===== config.mk =====
export PLATFORM = ihp-sg13g2
export DESIGN_NAME = regfile_writeback_queue_flat
export DESIGN_NICKNAME = d
export VERILOG_FILES = /design/src/rtl/regfile_writeback_queue_pkg.sv /design/src/rtl/regfile_writeback_queue_if.sv /design/src/rtl/regfile_writeback_queue_match.sv /design/src/rtl/regfile_writeback_queue.sv /design/src/flat_wrapper.sv
export SDC_FILE = /design/constraint.sdc
export NUM_CORES = 1
export LEC_CHECK = 0
export BUFFER_PORTS_ARGS = -buffer_cell sg13g2_buf_4
export CAP_MARGIN = 20
export CORE_MARGIN = 20
export CORE_UTILIZATION = 30
export DETAILED_ROUTE_END_ITERATION = 16
export PLACE_DENSITY = 0.57
export RECOVER_POWER = 50
export SLEW_MARGIN = 20
export SYNTH_ARGS = -nofsm -noshare
export SYNTH_HDL_FRONTEND = slang
export SYNTH_HIERARCHICAL = 1
export SYNTH_SLANG_ARGS = --single-unit

===== constraint.sdc =====
create_clock -name clk -period 3.86 [get_ports clk]
set_input_delay 0.772 -clock clk [delete_from_list [all_inputs] [get_ports clk]]
set_output_delay 0.772 -clock clk [all_outputs]
set_load 0.05 [all_outputs]

===== src/rtl/regfile_writeback_queue_pkg.sv =====
// ============================================================================
// mips_pkg : shared widths and writeback entry type for regfile_writeback_queue
// Revision : 1.0
// ============================================================================
`default_nettype none

package mips_pkg;

   localparam int REG_ADDR_W = 5;
   localparam int DATA_W     = 32;
   localparam logic [REG_ADDR_W-1:0] REG_ZERO = 5'd0;

   typedef struct packed {
      logic [REG_ADDR_W-1:0] dest;
      logic [DATA_W-1:0]     data;
   } wb_entry_t;

endpackage

`default_nettype wire


===== src/rtl/regfile_writeback_queue_if.sv =====
// ============================================================================
// regfile_writeback_queue_if : result push handshake and register file write port
// Revision : 1.0
// ============================================================================
`default_nettype none

interface regfile_writeback_queue_if;

   logic                            in_valid;
   logic                            in_ready;
   logic [mips_pkg::REG_ADDR_W-1:0] in_reg;
   logic [mips_pkg::DATA_W-1:0]     in_data;
   logic                            wb_hold;
   logic                            RegWrite;
   logic [mips_pkg::REG_ADDR_W-1:0] writeRegister;
   logic [mips_pkg::DATA_W-1:0]     writeDataregs;

   modport master (
      output in_valid, in_reg, in_data, wb_hold,
      input  in_ready, RegWrite, writeRegister, writeDataregs
   );

   modport slave (
      input  in_valid, in_reg, in_data, wb_hold,
      output in_ready, RegWrite, writeRegister, writeDataregs
   );

endinterface

`default_nettype wire


===== src/rtl/regfile_writeback_queue_match.sv =====
// ============================================================================
// wb_match_unit : in-flight hazard lookup over the writeback queue entries
// Forwarded data is built only when REGFILE_WB_BYPASS_EN is defined.
// Revision : 1.0
// ============================================================================
`default_nettype none

module wb_match_unit
   import mips_pkg::*;
#(
   parameter int DEPTH = 4,
   parameter int AGE_W = 2
) (
   input  wb_entry_t             entries [DEPTH],
   input  logic [DEPTH-1:0]      valid,
   input  logic [AGE_W-1:0]      age [DEPTH],
   input  logic [REG_ADDR_W-1:0] query_reg,
   output logic                  query_pending,
   output logic [DATA_W-1:0]     query_data
);

   logic [DEPTH-1:0] hit;

   for (genvar i = 0; i < DEPTH; i++) begin : g_hit
      assign hit[i] = valid[i] && (entries[i].dest == query_reg);
   end

   assign query_pending = (|hit) && (query_reg != REG_ZERO);

`ifdef REGFILE_WB_BYPASS_EN
   logic             found;
   logic [AGE_W-1:0] best_age;

   // Larger age means pushed later, so the youngest hit wins.
   always_comb begin
      found      = 1'b0;
      best_age   = '0;
      query_data = '0;
      for (int i = 0; i < DEPTH; i++) begin
         if (hit[i] && (!found || (age[i] > best_age))) begin
            found      = 1'b1;
            best_age   = age[i];
            query_data = entries[i].data;
         end
      end
      if (query_reg == REG_ZERO) begin
         query_data = '0;
      end
   end
`else
   logic [DEPTH-1:0] unused_fields;

   for (genvar i = 0; i < DEPTH; i++) begin : g_unused
      assign unused_fields[i] = ^{entries[i].data, age[i]};
   end

   assign query_data = '0;
`endif

endmodule

`default_nettype wire


===== src/rtl/regfile_writeback_queue.sv =====
// ============================================================================
// regfile_writeback_queue : in-order result queue draining onto the MIPS register file write port
// Optional forwarding of query_data enabled by REGFILE_WB_BYPASS_EN.
// Revision : 1.0
// ============================================================================
`default_nettype none

module regfile_writeback_queue
   import mips_pkg::*;
#(
   parameter int DEPTH = 4
) (
   input  logic                          clk,
   input  logic                          rst,
   regfile_writeback_queue_if.slave      bus,
   input  logic [REG_ADDR_W-1:0]         query_reg,
   output logic                          query_pending,
   output logic [DATA_W-1:0]             query_data,
   output logic [$clog2(DEPTH+1)-1:0]    count
);

   localparam int PTR_W = $clog2(DEPTH);
   localparam int CNT_W = $clog2(DEPTH+1);

   wb_entry_t             mem_q [DEPTH];
   wb_entry_t             mem_d [DEPTH];
   logic [PTR_W-1:0]      head_q, head_d, tail_q, tail_d;
   logic [CNT_W-1:0]      count_q, count_d;
   logic                  reg_write_q, reg_write_d;
   logic [REG_ADDR_W-1:0] write_reg_q, write_reg_d;
   logic [DATA_W-1:0]     write_data_q, write_data_d;

   logic                  pop, push_fire, push_store;
   logic [PTR_W-1:0]      head_next;
   logic [CNT_W-1:0]      remaining;
   logic [PTR_W-1:0]      slot_age [DEPTH];
   logic [DEPTH-1:0]      slot_valid;

   assign bus.in_ready      = (count_q != CNT_W'(DEPTH));
   assign bus.RegWrite      = reg_write_q;
   assign bus.writeRegister = write_reg_q;
   assign bus.writeDataregs = write_data_q;
   assign count             = count_q;

   // The entry on the write port stays in the queue until the edge that commits it.
   always_comb begin
      mem_d        = mem_q;
      tail_d       = tail_q;
      pop          = reg_write_q;
      push_fire    = bus.in_valid && bus.in_ready;
      push_store   = push_fire && (bus.in_reg != REG_ZERO);
      head_next    = head_q + PTR_W'(pop);
      remaining    = count_q - CNT_W'(pop);
      head_d       = head_next;
      count_d      = remaining + CNT_W'(push_store);
      if (push_store) begin
         mem_d[tail_q] = '{dest: bus.in_reg, data: bus.in_data};
         tail_d        = tail_q + PTR_W'(1);
      end
      reg_write_d  = (remaining != '0) && !bus.wb_hold;
      write_reg_d  = write_reg_q;
      write_data_d = write_data_q;
      if (reg_write_d) begin
         write_reg_d  = mem_q[head_next].dest;
         write_data_d = mem_q[head_next].data;
      end
   end

   always_ff @(posedge clk) begin
      if (rst) begin
         head_q       <= '0;
         tail_q       <= '0;
         count_q      <= '0;
         reg_write_q  <= 1'b0;
         write_reg_q  <= '0;
         write_data_q <= '0;
         for (int i = 0; i < DEPTH; i++) begin
            mem_q[i] <= '0;
         end
      end else begin
         head_q       <= head_d;
         tail_q       <= tail_d;
         count_q      <= count_d;
         reg_write_q  <= reg_write_d;
         write_reg_q  <= write_reg_d;
         write_data_q <= write_data_d;
         mem_q        <= mem_d;
      end
   end

   // Age is the distance from the head; an entry is live when that distance is below the count.
   for (genvar i = 0; i < DEPTH; i++) begin : g_slot
      assign slot_age[i]   = PTR_W'(i) - head_q;
      assign slot_valid[i] = (CNT_W'(slot_age[i]) < count_q);
   end

   wb_match_unit #(
      .DEPTH (DEPTH),
      .AGE_W (PTR_W)
   ) u_match (
      .entries       (mem_q),
      .valid         (slot_valid),
      .age           (slot_age),
      .query_reg     (query_reg),
      .query_pending (query_pending),
      .query_data    (query_data)
   );

endmodule

`default_nettype wire


===== src/flat_wrapper.sv =====
// flat-port wrapper written by rule: the top's interface ports become plain ports
module regfile_writeback_queue_flat import mips_pkg::*;
#(
   parameter int DEPTH = 4
)
  (clk, rst, query_reg, query_pending, query_data, count, bus_in_valid, bus_in_reg, bus_in_data, bus_wb_hold, bus_in_ready, bus_RegWrite, bus_writeRegister, bus_writeDataregs);
  regfile_writeback_queue_if bus_i ();
  input  logic clk;
  input  logic rst;
  input  logic [REG_ADDR_W-1:0] query_reg;
  output logic query_pending;
  output logic [DATA_W-1:0] query_data;
  output logic [$clog2(DEPTH+1)-1:0] count;
  input wire logic [$bits(bus_i.in_valid)-1:0] bus_in_valid;
  input wire logic [$bits(bus_i.in_reg)-1:0] bus_in_reg;
  input wire logic [$bits(bus_i.in_data)-1:0] bus_in_data;
  input wire logic [$bits(bus_i.wb_hold)-1:0] bus_wb_hold;
  output wire logic [$bits(bus_i.in_ready)-1:0] bus_in_ready;
  output wire logic [$bits(bus_i.RegWrite)-1:0] bus_RegWrite;
  output wire logic [$bits(bus_i.writeRegister)-1:0] bus_writeRegister;
  output wire logic [$bits(bus_i.writeDataregs)-1:0] bus_writeDataregs;
  assign bus_i.in_valid = bus_in_valid;
  assign bus_i.in_reg = bus_in_reg;
  assign bus_i.in_data = bus_in_data;
  assign bus_i.wb_hold = bus_wb_hold;
  assign bus_in_ready = bus_i.in_ready;
  assign bus_RegWrite = bus_i.RegWrite;
  assign bus_writeRegister = bus_i.writeRegister;
  assign bus_writeDataregs = bus_i.writeDataregs;
  regfile_writeback_queue #(.DEPTH(DEPTH)) u_core (.clk(clk), .rst(rst), .bus(bus_i), .query_reg(query_reg), .query_pending(query_pending), .query_data(query_data), .count(count));
endmodule

==> results of run 1 <==
[metrics by stage]
step / cell area, sq um / setup slack, ns / power (mW)
2_1_floorplan: 20500 / 1.63 / 3.74
3_3_place_gp: 21100 / 1.23 / 3.92
3_5_place_dp: 21100 / 1.17 / 3.93
4_1_cts: 22600 / 1.51 / 5.79
5_1_grt: 22300 / 1.17 / 5.93
6_report: 22300 / 1.39 / 5.71
[layer usage]
layer   wire length, microns  global-route usage [%]
Metal2                 18700                    13.2
Metal3                 15700                    9.13
Metal4                   310                       0
Metal5                    14                       0
[state kept, by name (all words and copies together), names as in the netlist]
register	flops
u_core/bus.RegWrite	1
u_core/bus.writeDataregs	32
u_core/bus.writeRegister	5
u_core/count	3
u_core/head_q	2
u_core/mem_q	148
u_core/tail_q	2
[power by group through the flow]
stage | logic, mW | registers (mW) | clock network, mW
5_1_grt | 1.02 | 2.93 | 1.98
3_5_place_dp | 0.973 | 2.95 | 0
2_1_floorplan | 0.736 | 3.01 | 0
4_1_cts | 0.978 | 2.93 | 1.89
6_report | 0.932 | 2.92 | 1.85
3_3_place_gp | 0.970 | 2.95 | 0
[tightest hold or removal path, delay by kind of cell, from the launching register on]
family           cells  cell delay [ns]
flip-flops           1             0.17
AND/OR/NAND/NOR      1             0.05
AO/OA/AOI/OAI        1             0.04
[worst max path at each step]
stage | start | end | slack, ns | cells past startpoint
after floorplan | query_reg[0] | query_pending | 1.63 | 4
after global placement | bus_in_reg[0] | u_core/mem_q[93] | 1.23 | 7
after detailed placement | bus_in_reg[0] | u_core/mem_q[91] | 1.17 | 7
after CTS | query_reg[0] | query_pending | 1.51 | 6
after global routing | bus_in_reg[0] | u_core/mem_q[91] | 1.17 | 7
final | bus_in_reg[0] | u_core/mem_q[91] | 1.39 | 7
[area by class of cell]
| class | instances | share of cell area [%] |
|---|---|---|
| clock inverter | 1 | 0.0244 |
| inverter | 157 | 3.84 |
| tie | 225 | 7.33 |
| clock buffer | 49 | 6.76 |
| multi-input combinational | 524 | 32.4 |
| sequential | 193 | 42.5 |
| timing repair buffer | 174 | 7.17 |
==> summary.log, run 1 <==
INFO  sta            timing.final.max_slew_violations=0
INFO  synth          syn_area=0.0189sqmm
INFO  worst_setup_path critical-path-max-stage-delay=0.32ns
INFO  sta            setup-tns-final=0ns
INFO  layout         final_nets=1370
INFO  clock_network  cts-buffers-inserted=49
INFO  global_route   grt_util_all_layers=5.48%
INFO  pwr            power.combinational.fraction=16.3%
INFO  drt            drc=0
INFO  sta            timing_hold_violations_final=0
INFO  outcome        status=complete, but fails checks
INFO  layout         final.fill_count=3923
INFO  clock_network  cts.hold.buffers_added=0
INFO  placed_design  globalplace.congestion=0.502
INFO  synth          synth_area_per_cell=19.4squm
INFO  outcome        violations_in_the_final_reports=fanout limit
INFO  sta            min_period_over_period=63.9%
INFO  flow_run       max_cap_viol_count=0
INFO  worst_setup_path reg2reg_end=u_core/bus.writeDataregs[27]
INFO  worst_setup_path worstPathBufferInverterCount=3
INFO  sta            relSlewSlack=74.8%
INFO  floorplan      design.core.area=0.0616sqmm
INFO  worst_setup_path cp_max_fo=8
INFO  layout         layout.cells.most_common_list=193 x dfrbpq_1, 193 x tiehi, 159 x nor2_1
INFO  pwr            power_density_cells=256mW/mm^2
INFO  worst_setup_path worst-setup-path-type=in2reg
INFO  global_route   globalRoute.totalOverflow=0
INFO  floorplan      die_area=0.0847sqmm
INFO  min_path       hp-class=reg2reg
INFO  pwr            switchingPower=1.17mW
INFO  worst_setup_path critical_path_source_type=input port
INFO  sta            timing.fmax=0.405GHz
INFO  global_route   grt_start_max_net_pins=17
INFO  floorplan      row_count=65
INFO  floorplan      well_tap_count=0
INFO  drt            detail_route.wl_per_cell=26.2microns
INFO  pwr            power_frac_seq=51.2%
INFO  placed_design  place_hpwl=26500microns
INFO  placed_design  count_of_input_and_output_buffers=88
INFO  clock_network  cts_tree=built
INFO  worst_setup_path cp_common_cell=buf_1
INFO  global_route   first_global_vias=7636
INFO  global_route   wire_length_of_the_first_global_routing_pass=53600microns
INFO  drt            detail_route.wirelength=34700microns
INFO  sta            setup-violations-final=0
INFO  sta            fanout_violations=1
INFO  layout         final-seq-area=0.00945sqmm
INFO  sta            setup_repair_after_global_routing_missed_its_margin=no
INFO  min_path       worst_hold_startpoint=u_core/bus.writeDataregs[7]
INFO  pwr            total_leakage_power=2560nW
INFO  pwr            ir_drop=2660uV
INFO  sta            final_critical_period=2.47ns
INFO  worst_setup_path critical_path.top_delay_family=buffers and inverters
INFO  sta            worstMarginPinSlew=0.631ns
INFO  drt            ant_nets=0
INFO  clock_network  clk-insertion-delay-late=0.37ns
INFO  synth          synthCells=975
INFO  clock_network  ctsHtreeMaxLevel=5
INFO  worst_setup_path cp.required=4.11ns
INFO  layout         multi_input_area=0.00722sqmm
INFO  drt            via_count_of_the_routed_design=6768
INFO  floorplan      die-width=291microns
INFO  min_path       worstHoldEndpoint=u_core/bus.writeDataregs[7]
INFO  clock_network  ctsResizeCount=0
INFO  floorplan      ios=121
INFO  clock_network  clk_transition_reported_paths=0.03ns
INFO  placed_design  dp.cells=1273
INFO  worst_setup_path crit_chain=dlygate4sd2_1 > nor4_1 > a221oi_1 > nand3_1 > buf_1 > buf_1 > mux2_1
INFO  layout         share_of_final_layout_standard_cells_stronger_than_drive_strength_1=7.11%
INFO  floorplan      die_y=291microns
INFO  global_route   antenna_found_initial=0
INFO  worst_setup_path timing.critical_path.slowest_stage_cell=nand3_1
INFO  pwr            power_frac_clock=32.5%
INFO  worst_setup_path element_type_at_the_critical_path_end=register
INFO  worst_setup_path worst_r2r_startpoint=u_core/bus.RegWrite
INFO  worst_setup_path critPathArrivalTime=2.72ns
INFO  drt            1st_pass_router_iterations=4
INFO  pwr            switching_share=20.4%
INFO  drt            detail_route.vias_per_cell=5.12
INFO  worst_setup_path worst-r2r-cell-count=6
INFO  layout         areaGrowthSynthToFinish=17.8%
INFO  layout         antenna-diode-count=0
INFO  sta            hold-worst-slack=0.290ns
INFO  clock_network  cts_sinks=193
INFO  layout         finalCoreUtilization=36.2%
INFO  sta            clock_skew=0.00404ns
INFO  synth          synth-warning-count=5
INFO  worst_setup_path setup.reg_to_reg.worst_slack=1.66ns
INFO  layout         filler_free_cell_count_of_the_finished_design=1323
INFO  drt            drt-initial-drc-count=176
INFO  pwr            cellInternalPower=4.54mW
INFO  floorplan      initial_utilization=30.7%
INFO  clock_network  clk_path_buf_depth=3
INFO  min_path       min_delay_path_depth=2
INFO  clock_network  post_cts_setup_buffers=0
INFO  clock_network  cts_root_buffer=buf_8
No activity file was read; power rests on OpenSTA's default activity.
==> run 2, diff against run 1 <==
==> constraint.sdc (replaced) <==
create_clock -name clk -period 2.5 [get_ports clk]
set_input_delay 0.5 -clock clk [delete_from_list [all_inputs] [get_ports clk]]
set_output_delay 0.5 -clock clk [all_outputs]
set_load 0.05 [all_outputs]
==> summary.log, run 2 (synthesis gave the netlist of run 1 again) <==
INFO  worst_setup_path reg2reg_end=u_core/mem_q[47]
INFO  clock_network  cts-buffers-inserted=49
INFO  placed_design  place_ws=0.220ns
INFO  sta            min_period_over_period=80.8%
INFO  floorplan      row_count=65
INFO  drt            wl_metal2=18400microns
INFO  worst_setup_path cp.required=2.76ns
INFO  clock_network  cts_tree=built
INFO  sta            hold-worst-slack=0.293ns
INFO  clock_network  clk_path_buf_depth=3
INFO  drt            via_count_of_the_routed_design=6816
INFO  worst_setup_path crit_chain=dlygate4sd2_1 > nor4_1 > buf_1 > a221oi_1 > nand3_1 > buf_1 > buf_1 > mux2_1
INFO  global_route   globalRoute.totalOverflow=0
INFO  worst_setup_path worst-setup-path-type=in2reg
INFO  floorplan      well_tap_count=0
INFO  drt            drt-initial-drc-count=196
INFO  global_route   grt_start_max_net_pins=17
INFO  outcome        status=complete, but fails checks
INFO  flow_run       max_cap_viol_count=0
INFO  global_route   antenna_found_initial=0
INFO  drt            dr_wl_metal3=15900microns
INFO  clock_network  cts.hold.buffers_added=0
INFO  floorplan      die_y=291microns
INFO  global_route   first_global_vias=7618
INFO  drt            drc=0
INFO  placed_design  count_of_input_and_output_buffers=88
INFO  floorplan      initial_utilization=30.7%
INFO  sta            relSlewSlack=73.5%
INFO  layout         share_of_final_layout_standard_cells_stronger_than_drive_strength_1=8.17%
INFO  sta            timing_hold_violations_final=0
INFO  sta            fanout_violations=1
INFO  sta            clock_skew=0.00522ns
INFO  worst_setup_path worst-r2r-cell-count=6
INFO  placed_design  place_hpwl=26800microns
INFO  drt            detail_route.vias_per_cell=5.11
INFO  layout         antenna-diode-count=0
INFO  placed_design  globalplace.congestion=0.499
INFO  layout         areaGrowthSynthToFinish=18.3%
INFO  floorplan      die-width=291microns
INFO  worst_setup_path critPathArrivalTime=2.28ns
INFO  min_path       worstHoldEndpoint=u_core/bus.writeDataregs[4]
INFO  sta            timing.fmax=0.495GHz
INFO  worst_setup_path critical-path-max-stage-delay=0.29ns
INFO  drt            1st_pass_router_iterations=4
INFO  min_path       hp-class=reg2reg
INFO  layout         final.fill_count=3902
INFO  clock_network  cts_root_buffer=buf_8
INFO  clock_network  clk-insertion-delay-late=0.38ns
INFO  layout         finalCoreUtilization=36.3%
INFO  worst_setup_path cp_common_cell=buf_1
INFO  drt            metal4_wirelength=216microns
INFO  clock_network  post_cts_setup_buffers=0
INFO  global_route   wire_length_of_the_first_global_routing_pass=53500microns
INFO  sta            final_critical_period=2.02ns
INFO  floorplan      die_area=0.0847sqmm
INFO  drt            detail_route.wl_per_cell=25.9microns
INFO  sta            timing.final.max_slew_violations=0
INFO  worst_setup_path timing.critical_path.slowest_stage_cell=nor4_1
INFO  clock_network  ctsHtreeMaxLevel=5
INFO  layout         registers.top_by_ff_count=u_core/mem_q
INFO  sta            setup-tns-final=0ns
INFO  sta            setup_repair_after_global_routing_missed_its_margin=no
INFO  min_path       min_delay_path_depth=2
INFO  floorplan      design.core.area=0.0616sqmm
INFO  outcome        violations_in_the_final_reports=fanout limit
INFO  pwr            power_density_cells=395mW/mm^2
INFO  floorplan      ios=121
INFO  clock_network  cts_sinks=193
INFO  layout         largest_register_ff_count=148
INFO  worst_setup_path worst_r2r_startpoint=u_core/count[0]
INFO  layout         layout.cells.most_common_list=193 x dfrbpq_1, 193 x tiehi, 159 x nor2_1
INFO  worst_setup_path critical_path_source_type=input port
INFO  worst_setup_path cp_max_fo=8
INFO  pwr            ir_drop=12400uV
INFO  sta            worstMarginPinSlew=0.663ns
INFO  worst_setup_path element_type_at_the_critical_path_end=register
INFO  worst_setup_path setup.reg_to_reg.worst_slack=0.67ns
INFO  clock_network  clk_transition_reported_paths=0.03ns
INFO  drt            detail_route.wirelength=34500microns
INFO  drt            ant_nets=0
INFO  layout         final_nets=1381
INFO  min_path       worst_hold_startpoint=u_core/bus.writeDataregs[4]
INFO  sta            final_critical_path_setup_slack=0.481ns
INFO  sta            setup-violations-final=0
INFO  global_route   grt_util_all_layers=5.50%
INFO  clock_network  ctsResizeCount=0
INFO  pwr            total_leakage_power=2560nW
## run 2: changes by cell type in the layout (fill, tap and decap cells not counted)
cell,change
buf_1,-4
buf_2,+14
buf_4,+1
## run 2: worst max path at each step
stage                     slack, ns  cells past startpoint               end             from
after floorplan                0.77                      8     query_pending  u_core/count[0]
after global placement         0.27                      7  u_core/mem_q[16]    bus_in_reg[0]
after detailed placement       0.22                      7  u_core/mem_q[32]    bus_in_reg[0]
after CTS                      0.42                      9     query_pending  u_core/count[0]
after global routing           0.27                      8  u_core/mem_q[61]    bus_in_reg[0]
final                          0.48                      8  u_core/mem_q[47]    bus_in_reg[0]
## run 2: layer usage
| layer | track usage, % | vias up | part of all wire, % |
|---|---|---|---|
| Metal2 | 13.0 | 2972 | 53 |
| Metal4 | 0.00506 | 0 | 0.63 |
| Metal1 | - | 3802 | - |
| Metal5 | 0 | - | 0 |
| Metal3 | 9.31 | 42 | 46 |
## run 2: final cells by class
type                    count  area [sq um]  share of cell area [%]
clock inverters             1          5.44                  0.0243
inverters                 157           855                    3.82
tie cells                 225          1630                    7.30
clock buffers              49          1500                    6.72
repair buffers            185          1710                    7.64
flip-flops and latches    193          9450                    42.3
multi-input cells         524          7220                    32.2
## run 2: through the flow
step	instance area [sq um]	std cells	total power, mW
2_1_floorplan	20500	1198	5.78
3_3_place_gp	21200	1284	6.07
3_5_place_dp	21200	1284	6.07
4_1_cts	22700	1334	8.96
5_1_grt	22400	1334	9.16
6_report	22400	1334	8.83
## run 2: critical path, delay by kind of cell
| kind | cells | cell delay, ns |
|---|---|---|
| buf+inv | 4 | 0.88 |
| compound gates | 1 | 0.18 |
| simple gates | 2 | 0.50 |
| mux | 1 | 0.21 |
## run 2: power by group
group,internal (mW),switching [mW]
Sequential,4.46,0.0573
Combinational,0.663,0.778
Clock,1.90,0.971
==> run 3, diff against run 2 <==
==> constraint.sdc (replaced) <==
create_clock -name clk -period 1.9 [get_ports clk]
set_input_delay 0.38 -clock clk [delete_from_list [all_inputs] [get_ports clk]]
set_output_delay 0.38 -clock clk [all_outputs]
set_load 0.05 [all_outputs]
==> summary.log, run 3 (synthesis gave the netlist of run 1 again) <==
INFO  layout         final-seq-area=0.00946sqmm
INFO  floorplan      design.core.area=0.0616sqmm
INFO  drt            drc=0
INFO  clock_network  cts_tree=built
INFO  pwr            ir_drop=5710uV
INFO  pwr            power_density_cells=518mW/mm^2
INFO  drt            ant_nets=0
INFO  min_path       worstHoldEndpoint=u_core/bus.writeDataregs[27]
INFO  clock_network  clk_transition_reported_paths=0.03ns
INFO  floorplan      initial_utilization=30.7%
INFO  drt            via_count_of_the_routed_design=6762
INFO  placed_design  place_hpwl=27000microns
INFO  drt            drt-initial-drc-count=234
INFO  sta            hold-worst-slack=0.255ns
INFO  worst_setup_path element_type_at_the_critical_path_end=primary output
INFO  sta            timing.final.max_slew_violations=0
INFO  clock_network  cts_root_buffer=buf_8
INFO  floorplan      die_area=0.0847sqmm
INFO  min_path       worst_hold_startpoint=rst
INFO  sta            final_critical_path_setup_slack=0.106ns
INFO  sta            fanout_violations=1
INFO  drt            1st_pass_router_iterations=4
INFO  layout         final_common_cell=tiehi
INFO  outcome        status=complete, but fails checks
INFO  drt            detail_route.vias_per_cell=5.06
INFO  global_route   globalRoute.totalOverflow=0
INFO  layout         areaGrowthSynthToFinish=19.6%
INFO  sta            timing_hold_violations_final=0
INFO  floorplan      well_tap_count=0
INFO  min_path       hp-class=in2reg
INFO  global_route   wire_length_of_the_first_global_routing_pass=53500microns
INFO  floorplan      die_y=291microns
INFO  sta            setup_repair_after_global_routing_missed_its_margin=yes
INFO  outcome        violations_in_the_final_reports=fanout limit
INFO  placed_design  globalplace.congestion=0.499
INFO  sta            setup-violations-final=0
INFO  floorplan      ios=121
INFO  placed_design  place_ws=0.0914ns
INFO  sta            min_period_over_period=94.4%
INFO  worst_setup_path critical_path_source_type=register
INFO  clock_network  cts_sinks=193
INFO  layout         antenna-diode-count=0
INFO  placed_design  count_of_input_and_output_buffers=88
INFO  clock_network  cts-buffers-inserted=49
INFO  clock_network  clk-insertion-delay-late=0.38ns
INFO  worst_setup_path setup.reg_to_reg.worst_slack=0.23ns
INFO  clock_network  ctsHtreeMaxLevel=5
INFO  layout         registers.top_by_ff_count=u_core/mem_q
INFO  layout         share_of_final_layout_standard_cells_stronger_than_drive_strength_1=10.0%
INFO  sta            clock_skew=0.00825ns
INFO  drt            detail_route.wirelength=34800microns
INFO  global_route   grt_util_all_layers=5.55%
INFO  layout         finalCoreUtilization=36.7%
INFO  global_route   first_global_vias=7574
INFO  layout         multi_input_area=0.00722sqmm
INFO  flow_run       max_cap_viol_count=0
INFO  clock_network  post_cts_setup_buffers=0
INFO  drt            detail_route.wl_per_cell=26.0microns
INFO  pwr            total_leakage_power=2550nW
INFO  layout         layout.cells.most_common_list=193 x tiehi, 191 x dfrbpq_1, 158 x inv_1, 158 x nor2_1, 152 x mux2_1
INFO  floorplan      die-width=291microns
INFO  floorplan      row_count=65
INFO  layout         final_nets=1384
INFO  layout         largest_register_ff_count=148
INFO  min_path       min_delay_path_depth=3
INFO  sta            final_critical_period=1.79ns
INFO  sta            timing.fmax=0.557GHz
INFO  clock_network  clk_path_buf_depth=3
INFO  worst_setup_path cp_max_fo=8
INFO  layout         final.fill_count=3856
INFO  sta            worstMarginPinSlew=0.469ns
INFO  worst_setup_path reg2reg_end=u_core/bus.writeDataregs[4]
INFO  global_route   antenna_found_initial=0
INFO  worst_setup_path worst-setup-path-type=reg2out
INFO  clock_network  cts.hold.buffers_added=0
INFO  worst_setup_path cp.required=1.52ns
INFO  sta            relSlewSlack=81.3%
INFO  worst_setup_path critPathArrivalTime=1.41ns
INFO  worst_setup_path worst-r2r-cell-count=6
INFO  global_route   grt_start_max_net_pins=17
INFO  worst_setup_path worst_r2r_startpoint=u_core/bus.RegWrite
==> run 3: cell types whose count changed in the layout (fill, tap and decap cells not counted), sizes merged <==
cell         delta
buf             +4
dlygate4sd2     -1
==> run 3: through the flow <==
stage	TNS [ns]	total power, mW	std cells	area [sq um]
6_report	0	11.7	1337	22600
5_1_grt	-0.0501	12.2	1337	22600
4_1_cts	0	11.8	1337	22900
3_5_place_dp	0	8.02	1287	21300
3_3_place_gp	0	8.01	1287	21300
2_1_floorplan	0	7.60	1198	20500
==> run 3: cell type report <==
cell class,count,area share [%]
Clock buffer,49,6.65
Clock inverter,1,0.0241
Timing Repair Buffer,188,8.60
Multi-Input combinational cell,524,31.9
Sequential cell,193,41.8
Tie cell,225,7.22
Inverter,157,3.78
==> run 3: critical path, cell delays in order (launching register included) <==
cell	delay, ns
dfrbpq_2	0.20
buf_8	0.08
o21ai_1	0.07
nor2_1	0.08
a21oi_1	0.05
o21ai_1	0.11
and2_1	0.11
a22oi_1	0.06
a22oi_1	0.15
buf_8	0.13
==> run 3: power by group <==
| part | total [mW] | internal, mW | switching [mW] |
|---|---|---|---|
| clock | 3.78 | 2.50 | 1.28 |
| sequential | 5.95 | 5.87 | 0.0820 |
| combinational | 1.98 | 0.948 | 1.03 |
| total | 11.7 | 9.32 | 2.39 |
==> run 3: layer usage <==
layer	track usage, %	wire [microns]	part of all wire [%]	vias up
Metal2	13.5	18900	54	2921
Metal4	0	128	0.37	0
Metal5	0	0	0	-
Metal3	9.16	15700	45	32
Metal1	-	-	-	3809
==> run 3: what timing repair did <==
item / CTS / global route
cloned: 0 / 0
pin swaps: 1 / 2
gates resized for setup: 5 / 4
setup endpoints to repair: 1 / 1
==> run 3: worst max path at each step <==
stage	depth (start not counted)	start	slack, ns	endpoint
2_1_floorplan	8	u_core/count[0]	0.29	query_pending
3_3_place_gp	7	u_core/count[0]	0.13	u_core/bus.writeDataregs[6]
3_5_place_dp	7	bus_in_reg[0]	0.09	u_core/mem_q[52]
4_1_cts	9	u_core/count[0]	0.0007	query_pending
5_1_grt	9	u_core/count[0]	-0.05	query_pending
6_report	9	u_core/count[0]	0.11	query_pending
